--- config.mk ---
export PLATFORM = ihp-sg13g2
export DESIGN_NAME = lab104_irq_pending_latch
export DESIGN_NICKNAME = d
export VERILOG_FILES = /design/src/rtl/lab104_irq_pending_latch.sv
export SDC_FILE = /design/constraint.sdc
export NUM_CORES = 1
export LEC_CHECK = 0
export ABC_AREA = 1
export BUFFER_PORTS_ARGS = -buffer_cell sg13g2_buf_2
export CAP_MARGIN = 0
export CORE_AREA = 25 25 88 91
export DETAILED_ROUTE_END_ITERATION = 12
export DIE_AREA = 0 0 113 116
export PLACE_DENSITY = 0.7
export SLEW_MARGIN = 30
export SYNTH_ARGS = -nofsm -noshare
export SYNTH_HDL_FRONTEND = slang
export SYNTH_SLANG_ARGS = --single-unit
export TNS_END_PERCENT = 50
--- constraint.sdc ---
create_clock -name clk -period 1.2 [get_ports clk]
set_clock_uncertainty 0.2 [all_clocks]
set_input_delay 0.24 -clock clk [delete_from_list [all_inputs] [get_ports clk]]
set_output_delay 0.24 -clock clk [all_outputs]
set_load 0.01 [all_outputs]
--- src/rtl/lab104_irq_pending_latch.sv ---
// Purpose: latch rising edges of raw request lines as sticky pending bits, clear by indexed ack, count lost events.
// Latency: request rise at edge k is visible on pend_out/irq in cycle k+1; ack at edge k clears in cycle k+1.
// Backpressure: none; events arriving on an already-pending line are counted as drops, never stalled.
module lab104_irq_pending_latch #(
    parameter int N     = 4,
    parameter int IDX_W = $clog2(N),
    parameter int CNT_W = 8
) (
    input  logic             clk,
    input  logic             rst,
    input  logic [N-1:0]     req_in,
    input  logic [N-1:0]     mask,
    input  logic             ack,
    input  logic [IDX_W-1:0] ack_idx,
    output logic [N-1:0]     pend_out,
    output logic             irq,
    output logic [CNT_W-1:0] drop_cnt,
    output logic             ack_err
);

    logic [N-1:0] req_q;
    logic [N-1:0] pend_r;
    logic [N-1:0] rise;
    logic [N-1:0] clr;
    logic [N-1:0] drop;
    logic         drop_any;
    logic         cnt_sat;
    logic         ack_hit;

    // One-hot clear decode; an index outside 0..N-1 simply matches no line.
    always_comb begin
        clr = '0;
        for (int i = 0; i < N; i++) begin
            clr[i] = ack && (ack_idx == IDX_W'(i));
        end
    end

    // Edge detect, drop detect, and legality of the acknowledge.
    always_comb begin
        rise     = req_in & ~req_q;
        drop     = rise & pend_r & ~clr;
        drop_any = |drop;
        cnt_sat  = &drop_cnt;
        ack_hit  = |(clr & pend_r);
    end

    // Request history and pending bits; a set on the same cycle as its clear wins.
    always_ff @(posedge clk) begin
        if (rst) begin
            req_q  <= '0;
            pend_r <= '0;
        end else begin
            req_q  <= req_in;
            pend_r <= (pend_r & ~clr) | rise;
        end
    end

    // Saturating drop counter: at most one increment per cycle however many lines drop.
    always_ff @(posedge clk) begin
        if (rst) begin
            drop_cnt <= '0;
        end else if (drop_any && !cnt_sat) begin
            drop_cnt <= drop_cnt + 1'b1;
        end
    end

    // One-cycle flag for an ack that targets a missing line or a line with nothing pending.
    always_ff @(posedge clk) begin
        if (rst) begin
            ack_err <= 1'b0;
        end else begin
            ack_err <= ack && !ack_hit;
        end
    end

    // Mask only hides bits from the consumer; latching, clearing and drop counting ignore it.
    always_comb begin
        pend_out = pend_r & ~mask;
        irq      = |pend_out;
    end

endmodule

; Word-level counts from Yosys, hierarchy flattened
; Index checks and enable logic that the tools add are counted.
[classes]
n_addsub = 1
n_bitwise = 10
n_eq_ne = 3
n_reduce_logical = 13
[op_table]
columns = cell, count
row1 = 4-bit AND, 6
row2 = 4-bit inverter, 3
row3 = 4-bit OR reduction, 3
row4 = "8-bit by 1-bit adder with 8-bit output, second input constant", 1
row5 = 8-bit AND reduction, 1
row6 = 1-bit logical AND, 6
row7 = "2-bit equality test, second input constant", 2
row8 = 4-bit bitwise OR, 1
row9 = "2-bit by 1-bit equality test with 1-bit output, second input constant", 1
row10 = 1-bit zero test, 2
row11 = 2-bit zero test, 1
[word_totals]
regBits = 17
output_inout_bits = 14
in_bits = 13
word_cells = 31

; Logic depth before layout (Yosys ltp)
; Gate-level depths: netlist of the first run.
[logic_depth]
word_depth = 6
ltp_mapped = 10
depth_no_buf = 10

; Worst setup path before layout of the first run
; OpenSTA, ideal clock, no wires.
[synth_timing]
path_kind = flip-flop to flip-flop
startpoint = register drop_cnt[0]
endpoint = register drop_cnt[0]
required_ns = 0.881
path_buffers = 0
path_stages_with_launch = 8
synth_period_minus_slack_ns = 1.289
setup_ns = 0.119
slack_ns = -0.089
arrival_time_ns = 0.971
cell_sequence = dfrbpq_1 nand3_1 nor3_2 nand4_1 nand2_2 inv_2 nor2_1 nor2_1
[synth_between]
elab_chain_cells = 3
elab_cells_between_ends = 4
classes_between = add/sub (1) / reduce/logical (3)
[synth_lines]
columns = element, line_no
row1 = "start, declared", 17  ; output logic [CNT_W-1:0] drop_cnt,
row2 = "start signal, assigned", 63  ; drop_cnt <= drop_cnt + 1'b1;
row3 = "parallel branches: the longest is 3 deep, another holds 8-bit by 1-bit adder with 8-bit output", -
; Parallel ways; which one is timed is not known.
; A chain may end at the register's enable or synchronous reset.

; Worst setup path after layout of the first run
[layout_timing]
startpoint = register drop_cnt[1]
endpoint = register drop_cnt[1]
; The elaborated chain is that of the path after synthesis.

==> impl_metrics.yaml, run 1 <==
final_layout:
  area_growth_pct: 46.7
  seqCellArea_um2: 844
  nNetsFinal: 218
  multi_input_area_um2: 771
  drive_gt1_share_pct: 26.7
  design_area_um2: 2450
  layout_common_cells: "buf_2 (33), buf_1 (32), nor2_1 (22)"
  num-fill-cells: 221
  final_common_cell: "buf_2"
  antenna_cells: 0
timing:
  holdWs_ns: 0.0709
  fin_crit_sh_pct: 104
  setup_ws_ns: -0.0484
  finalHoldViolCount: 0
  setup_violations: 6
  slew_headroom_pct: 93.4
  drv_fanout: 0
  worst_pin_slew_ns: 0.165
  finalSetupTns_ns: -0.141
  clock.fmax_mhz: 801
  min_period_ns: 1.25
  rsz0062_at_grt: "true"
  slew_viol_final: 0
floorplanning:
  die_x_um: 113
  die_area_um2: 13100
  core_area_um2: 4010
  rows: 17
  chipHeight_um: 116
  taps: 0
  ioPinCount: 27
  initial_utilization_pct: 41.7
clock_network:
  clock_latency_ns: 0.19
  clockBufferDepth: 2
  cts_made_buffers: 5
  clk_pin_slew_ns: 0.05
  root_buffer: "buf_2"
  cts_tree: "done"
  cts_sinks: 17
  h-tree-depth: 2
route:
  ant_nets: 0
  remaining_drc_errors: 0
  dr.pass1.iters: 4
  dr.first_iter.drc_count: 58
  post_drt_via_cell_ratio: 4.84
  wl_um: 3670
  wl_per_cell_um: 17.8
  vias: 997
setup_path:
  cp_slowest_stage_delay_ns: 0.21
  critPathBufInv: 1
  worstSetupEndpointType: "flip-flop"
  cpMostUsedCell: "nor2_1"
  crit_type: "flip-flop to flip-flop"
  crit_slowest_cell: "dfrbpq_2"
  cp-start-kind: "flip-flop"
  worstPathArrival_ns: 1.12
  critPathRequiredTime_ns: 1.07
  crit_fanout: 5
  path_delay_family: "simple AND/OR/NAND/NOR gates"
  path_cells: "nand3_1, nor3_2, nand4_1, nand2_2, inv_2, nor2_1, nor2_1"
synth:
  syn_area_um2: 1670
  synth_cell_types: 21
  synth-warning-count: 1
  ys_seq_area_share_pct: 49.8
  synth_area_leaders: "dfrbpq_1 (50%), nor2_1 (10%), nand3_1 (8.7%), nand2_1 (6.1%), inv_1 (5.5%)"
  synth_top_area_share_pct: 49.8
  avgSynthCellArea_um2: 14.1
  ys_seq_elements: 17
  synth_area_leader_cell: "dfrbpq_1"
  synthCells: 119
outcome:
  violations: "setup timing"
  status: "finished with violations"
global_routing:
  grt_pass1_vias: 984
  track_usage_pct: 3.96
  grt_max_degree: 9
  antenna_found_initial: 0
  grt_pass1_wl_um: 5620
  grt_overflow: 0
power_and_ir_drop:
  ir_drop_uv: 7260
  powerDensity_nw_per_um2: 483
  p_leak_nw: 109
placement:
  placed_area_um2: 2230
  globalplace.congestion: 0.483
  dp_hpwl_um: 2810
  port_buffers: 26
flow_run:
  max_cap_violations: 0
min_path:
  hold_class: "input port to flip-flop"
## registers in the layout, indices dropped and copies added, names as in the netlist
name / cells
drop_cnt: 8
pend_r: 4
req_q: 4
ack_err: 1
## final timing paths
check | startpoint | end | slack, ns | cells past startpoint
worst min register to register | req_q[3] | pend_r[3] | 0.12 | 3
worst max-delay path | drop_cnt[1] | drop_cnt[1] | -0.05 | 7
worst min-delay path | req_in[3] | req_q[3] | 0.07 | 4
worst max register to register | drop_cnt[1] | drop_cnt[1] | -0.05 | 7
## layout make-up
type,count,share of cell area (%)
inverters,18,4.29
repair buffers,64,22.4
clock buffers,5,1.85
multi-input cells,82,31.4
tie cells,17,5.03
clock inverters,3,0.665
flip-flops and latches,17,34.4
## report_power, final
part / switching (W) / internal, W
combinational: 0.0000852 / 0.0000713
sequential: 0.0000105 / 0.000798
clock: 0.000130 / 0.0000902
total: 0.000225 / 0.000959
## per-stage QoR
stage               utilization, %  worst slack, ns  total power, W  instances
finish                        61.2          -0.0484         0.00118        206
global route                  61.2           -0.118         0.00125        206
CTS                           59.0          -0.0148         0.00119        202
detailed placement            55.6           -0.110        0.000959        188
global placement              55.6          -0.0765        0.000954        188
floorplan                        -          -0.0790        0.000888        135
## per-layer routing
metal	vias to the layer above	routed length [um]	track usage (%)
Metal5	-	0	0
Metal4	0	100	0
Metal3	23	1330	5.52
Metal2	420	2230	10.9
Metal1	554	-	-
## cell usage after synthesis (all sizes together)
master	n
a21oi	9
buf	1
dfrbpq	17
inv	18
nand2	15
nand2b	1
nand3	16
nand3b	1
nand4	1
nor2	23
nor2b	3
nor3	4
nor4	1
o21ai	2
or4	1
tiehi	1
xnor2	4
xor2	1
## cell families (layout without fill, tap and decap cells)
kind of cell	Yosys count	in the layout	synth area share [%]
DFF	17	17	49.8
AOI/OAI and AO/OA	11	11	5.97
and+or+nand+nor	66	66	33.1
buffers and inverters	19	90	6.40
xor gates and xnor gates	5	5	4.34
other	1	17	0.434
## timing repair
item / 4_1_cts / 5_1_grt
setup buffers: 5 / 2
pin swaps: 2 / 5
hold buffers: 1 / 2
resized for setup: 7 / 8
setup endpoints to repair: 7 / 9
endpoints found under the hold margin: 1 / 2
## tightest hold or removal path: stages
cell and delay, ns:
buf_2 0.06, inv_1 0.04, buf_1 0.07, nor2_1 0.03
No activity file was read; power rests on OpenSTA's default activity.
==> run 2, diff against run 1 <==
--- a/config.mk
+++ b/config.mk
@@ -9,9 +9,11 @@
 export BUFFER_PORTS_ARGS = -buffer_cell sg13g2_buf_2
 export CAP_MARGIN = 0
 export CORE_AREA = 25 25 88 91
+export CTS_CLUSTER_DIAMETER = 100
 export DETAILED_ROUTE_END_ITERATION = 12
 export DIE_AREA = 0 0 113 116
 export PLACE_DENSITY = 0.7
+export SKIP_LAST_GASP = 1
 export SLEW_MARGIN = 30
 export SYNTH_ARGS = -nofsm -noshare
 export SYNTH_HDL_FRONTEND = slang
==> run 2 against run 1 <==
The flow still finishes with violations (setup timing). Wire length decreased by 1.3%. Highest routed layer unchanged. Flip-flop and latch count is the same. Non-clock buffer count decreased by 1. Final area is 0.96% lower. Die area unchanged. Sequential power barely moved. Cell count decreased by 0.49%. Power is 0.16% lower. First-iteration DRC count decreased by 33%.
==> impl_metrics.yaml, run 2 (same netlist as run 1, synthesis figures left out) <==
route:
  vias: 993
  ant_nets: 0
  wl_um: 3620
  remaining_drc_errors: 0
  post_drt_via_cell_ratio: 4.84
  dr.pass1.iters: 4
  dr.first_iter.drc_count: 39
  wl_per_cell_um: 17.7
power_and_ir_drop:
  total_power_w: 0.00118
  clkPwrFrac_pct: 18.5
  switching_power_w: 0.000224
  p_sw_share_pct: 19.0
  p_comb_share_pct: 13.2
  ir_drop_uv: 7220
  powerDensity_nw_per_um2: 486
  p_leak_nw: 110
  p_int_w: 0.000958
  seq_power_share_pct: 68.2
placement:
  globalplace.congestion: 0.483
  port_buffers: 26
  dp_hpwl_um: 2810
  placed_area_um2: 2230
clock_network:
  cts_made_buffers: 5
  h-tree-depth: 2
  cts_sinks: 17
  clock_latency_ns: 0.19
  clockBufferDepth: 2
  cts_tree: "done"
  root_buffer: "buf_2"
  clk_pin_slew_ns: 0.06
timing:
  drv_fanout: 0
  setup_ws_ns: -0.0356
  rsz0062_at_grt: "true"
  worst_pin_slew_ns: 0.162
  min_period_ns: 1.24
  clock.fmax_mhz: 809
  finalHoldViolCount: 0
  setup_violations: 7
  slew_headroom_pct: 93.5
  fin_crit_sh_pct: 103
  slew_viol_final: 0
setup_path:
  crit_fanout: 4
  crit_slowest_cell: "dfrbpq_2"
  crit_type: "flip-flop to flip-flop"
  cpMostUsedCell: "buf_1"
  cp-start-kind: "flip-flop"
  critPathRequiredTime_ns: 1.07
  critPathBufInv: 4
  path_cells: "nand3_1, buf_1, buf_1, buf_1, buf_1, xnor2_1, nand3_1, a21oi_2"
  worstSetupEndpointType: "flip-flop"
  cp_slowest_stage_delay_ns: 0.21
  worstPathArrival_ns: 1.10
  path_delay_family: "buffers and inverters"
final_layout:
  reg_top3: "drop_cnt x8, pend_r x4, req_q x4"
  largest_reg_flops: 8
  regMostFlops: "drop_cnt"
  nNetsFinal: 217
  layout_common_cells: "buf_2 (33), buf_1 (31), nor2_1 (22)"
  design_area_um2: 2430
  drive_gt1_share_pct: 24.4
  area_growth_pct: 45.3
  final_common_cell: "buf_2"
  antenna_cells: 0
floorplanning:
  initial_utilization_pct: 41.7
  die_x_um: 113
  core_area_um2: 4010
  chipHeight_um: 116
  ioPinCount: 27
  die_area_um2: 13100
  taps: 0
  rows: 17
outcome:
  status: "finished with violations"
  violations: "setup timing"
flow_run:
  max_cap_violations: 0
global_routing:
  grt_pass1_vias: 984
  grt_overflow: 0
  grt_max_degree: 9
  antenna_found_initial: 0
  track_usage_pct: 3.96
  grt_pass1_wl_um: 5620
min_path:
  hold_class: "input port to flip-flop"
==> run 2: changes by cell type in the layout (fill, tap and decap cells not counted), sizes merged <==
| cell | before | now |
|---|---|---|
| buf | 66 | 65 |
==> run 2: path summary, 6_finish.rpt <==
check,start,endpoint,slack [ns],cells past startpoint
setup / recovery,drop_cnt[1],drop_cnt[3],-0.04,8
hold / removal,req_in[3],req_q[3],0.07,4
setup reg to reg,drop_cnt[1],drop_cnt[3],-0.04,8
hold reg to reg,req_q[3],pend_r[3],0.12,3
==> run 2: power groups by stage <==
stage          Clock, W  Sequential (W)  Combinational [W]
3_3_place_gp          0        0.000818           0.000137
2_1_floorplan         0        0.000820          0.0000682
6_report       0.000219        0.000807           0.000156
5_1_grt        0.000266        0.000807           0.000174
3_5_place_dp          0        0.000818           0.000141
4_1_cts        0.000233        0.000807           0.000147
==> run 2: layer usage <==
metal	global-route usage, %	wire length, um
Metal5	0	0
Metal4	0	91
Metal3	5.52	1330
Metal2	10.9	2200
==> run 2: area by class of cell <==
| cell class | instances | area (um^2) |
|---|---|---|
| inverters | 18 | 102 |
| tie cells | 17 | 123 |
| repair buffers | 63 | 543 |
| flip-flops and latches | 17 | 842 |
| multi-input cells | 82 | 760 |
| fillers | 224 | 1580 |
| clock inverters | 3 | 16.3 |
| clock buffers | 5 | 45.4 |
==> run 2: worst register-to-register path, stage by stage, from the launching register on <==
cell	delay, ns
dfrbpq_2	0.21
nand3_1	0.15
buf_1	0.10
buf_1	0.06
buf_1	0.06
buf_1	0.07
xnor2_1	0.07
nand3_1	0.11
a21oi_2	0.09
==> run 2: per-stage QoR <==
step / hold WS, ns / setup slack, ns / utilization, % / cells / TNS (ns)
final: 0.0709 / -0.0356 / 60.6 / 205 / -0.126
after global routing: 0.0436 / -0.107 / 60.6 / 205 / -0.532
after CTS: 0.0107 / -0.0173 / 58.8 / 202 / -0.0368
after detailed placement: 0.108 / -0.110 / 55.6 / 188 / -0.716
after global placement: 0.109 / -0.0765 / 55.6 / 188 / -0.487
after floorplan: 0.0927 / -0.0790 / - / 135 / -0.472
==> run 2: what timing repair did <==
| item | 4_1_cts | 5_1_grt |
|---|---|---|
| hold buffers | 1 | 2 |
| hold endpoints to repair | 1 | 2 |
| setup endpoints to repair | 7 | 9 |
| pin swaps | 2 | 5 |
| resized for setup | 5 | 5 |
| setup buffers | 5 | 3 |
==> run 3, diff against run 2 <==
--- a/config.mk
+++ b/config.mk
@@ -5,14 +5,13 @@
 export SDC_FILE = /design/constraint.sdc
 export NUM_CORES = 1
 export LEC_CHECK = 0
-export ABC_AREA = 1
 export BUFFER_PORTS_ARGS = -buffer_cell sg13g2_buf_2
 export CAP_MARGIN = 0
 export CORE_AREA = 25 25 88 91
 export CTS_CLUSTER_DIAMETER = 100
 export DETAILED_ROUTE_END_ITERATION = 12
 export DIE_AREA = 0 0 113 116
-export PLACE_DENSITY = 0.7
+export PLACE_DENSITY = 0.68
 export SKIP_LAST_GASP = 1
 export SLEW_MARGIN = 30
 export SYNTH_ARGS = -nofsm -noshare
==> run 3 against run 2 <==
The run still ends with setup timing unresolved. Register-to-register slack hardly changed. Clock power hardly changed. Power is 0.14% lower. Largest cell class unchanged. Via count is 13% lower. Fmax is 2.7% lower. Cell count is 12% lower.
==> impl_metrics.yaml, run 3 <==
min_path:
  hold_depth: 2
  min_from: "rst"
  hold_class: "input port to flip-flop"
final_layout:
  reg_top3: "drop_cnt x8, pend_r x4, req_q x4"
  drive_gt1_share_pct: 26.7
  antenna_cells: 0
  final_common_cell: "buf_2"
  fin_util_pct: 58.7
  instances_no_fill: 180
  regMostFlops: "drop_cnt"
  num-fill-cells: 224
  layout_common_cells: "buf_2 (35), buf_1 (32), tiehi (17)"
  area_growth_pct: 45.6
  largest_reg_flops: 8
  nNetsFinal: 192
setup_path:
  cp-start-kind: "flip-flop"
  critPathRequiredTime_ns: 0.76
  path_cells: "buf_8, nor2b_2, or4_1, buf_2"
  cp_slowest_stage_delay_ns: 0.20
  crit_type: "flip-flop to primary output"
  crit_start: "pend_r[2]"
  worstSetupEndpointType: "primary output"
  rr_worst_depth: 6
  crit_fanout: 2
  worstPathArrival_ns: 0.83
  crit_slowest_cell: "dfrbpq_2"
  regToRegStartpoint: "pend_r[2]"
synth:
  ys_seq_area_share_pct: 51.5
  synth_ff_type: "dfrbpq_1"
  syn_area_um2: 1620
  synth_commonest_cells: "dfrbpq_1 (17), nor2b_1 (12), nor2_1 (9)"
  synth_area_leader_cell: "dfrbpq_1"
  synthCells: 95
  ys_seq_elements: 17
  synth_most_common_cell: "dfrbpq_1"
  synth_area_leaders: "dfrbpq_1 (52%), nor2b_1 (6.7%), mux2_1 (5.6%), nand4_1 (4.0%), nor2_1 (4.0%)"
  synth_top_area_share_pct: 51.5
  synth_cell_types: 25
  synth-warning-count: 1
  avgSynthCellArea_um2: 17.0
route:
  wl_um: 3550
  dr.first_iter.drc_count: 39
  wl_metal2_um: 2290
  dr.pass1.iters: 4
  ant_nets: 0
  post_drt_via_cell_ratio: 4.81
  remaining_drc_errors: 0
  vias: 866
  wl_per_cell_um: 19.7
  dr_wl_metal4_um: 47
  wl_metal3_um: 1220
placement:
  globalplace.congestion: 0.489
  dp_cells: 159
  dp_hpwl_um: 2830
  pre_cts_slack_ns: -0.203
  port_buffers: 26
flow_run:
  max_cap_violations: 0
clock_network:
  h-tree-depth: 2
  cts_sinks: 17
  clk_pin_slew_ns: 0.06
  cts_tree: "done"
  clockBufferDepth: 2
  root_buffer: "buf_2"
  clock_latency_ns: 0.19
  cts_made_buffers: 5
timing:
  drv_fanout: 0
  holdWs_ns: 0.0452
  setup_violations: 4
  finalHoldViolCount: 0
  rsz0062_at_grt: "true"
  setup_ws_ns: -0.0704
  fin_crit_sh_pct: 106
  worst_pin_slew_ns: 0.164
  min_period_ns: 1.27
  slew_headroom_pct: 93.5
  slew_viol_final: 0
  finalSetupTns_ns: -0.160
  clock.fmax_mhz: 787
power_and_ir_drop:
  ir_drop_uv: 3440
  p_leak_nw: 115
  powerDensity_nw_per_um2: 502
global_routing:
  grt_max_degree: 9
  grt_pass1_vias: 863
  track_usage_pct: 3.95
  antenna_found_initial: 0
  grt_overflow: 0
  grt_pass1_wl_um: 5520
floorplanning:
  initial_utilization_pct: 40.3
  chipHeight_um: 116
  die_area_um2: 13100
  ioPinCount: 27
  taps: 0
  rows: 17
  die_x_um: 113
  core_area_um2: 4010
outcome:
  status: "finished with violations"
  violations: "setup timing"
## run 3: cell count changes after synthesis, moves of 4 or more
cell     change
xnor2_1      -4
a22oi_1      +4
nand3_1     -13
nor2b_1      +9
mux2_1       +5
inv_1       -11
nor2_1      -14
nand4_1      +5
nand2_1     -10
## run 3: cell type report
type,count,area (um^2),area share (%)
sequential,17,836,35.5
multi-input combinational,68,755,32.1
timing repair buffer,64,544,23.1
tie,17,123,5.24
clock buffer,5,45.4,1.93
inverter,6,32.7,1.39
clock inverter,3,16.3,0.694
## run 3: routing by layer
| metal | vias to the layer above | share of wire, % | track usage [%] |
|---|---|---|---|
| Metal4 | 0 | 1.3 | 0 |
| Metal3 | 8 | 34 | 5.57 |
| Metal2 | 356 | 64 | 10.7 |
| Metal1 | 502 | - | - |
| Metal5 | - | 0 | 0 |
## run 3: worst paths after layout
| check | end | slack, ns |
|---|---|---|
| setup reg to reg | drop_cnt[3] | -0.04 |
| hold reg to reg | pend_r[3] | 0.16 |
| setup / recovery | irq | -0.07 |
| hold / removal | drop_cnt[5] | 0.05 |
## run 3: power by group
part / internal (W) / switching (W)
sequential: 0.000792 / 0.00000645
combinational: 0.0000850 / 0.0000783
clock: 0.0000901 / 0.000129
## run 3: stage by stage
stage          area (um^2)  total power [W]
6_report              2350          0.00118
5_1_grt               2350          0.00124
4_1_cts               2260          0.00117
3_5_place_dp          2120         0.000947
3_3_place_gp          2120         0.000943
2_1_floorplan         1740         0.000890
## run 3: logic make-up (layout without fill, tap and decap cells)
group	after synthesis	count (layout)	synth area share (%)
AND/OR/NAND/NOR	48	48	29.3
AO/OA/AOI/OAI	15	15	9.31
multiplexers	5	5	5.61
buffers and inverters	9	78	3.82
other	1	17	0.449
flip-flops	17	17	51.5
## run 3: what timing repair did
action,in CTS,in global routing
hold buffers,0,1
gates resized for setup,6,9
hold endpoints to repair,0,1
endpoints found under the setup margin,7,12
setup buffers,8,5
pin swaps,2,10
## run 3: critical path: cells and delay by family (launching register included)
kind          cells  cell delay, ns
simple gates      2            0.28
flops             1            0.20
buf+inv           2            0.17
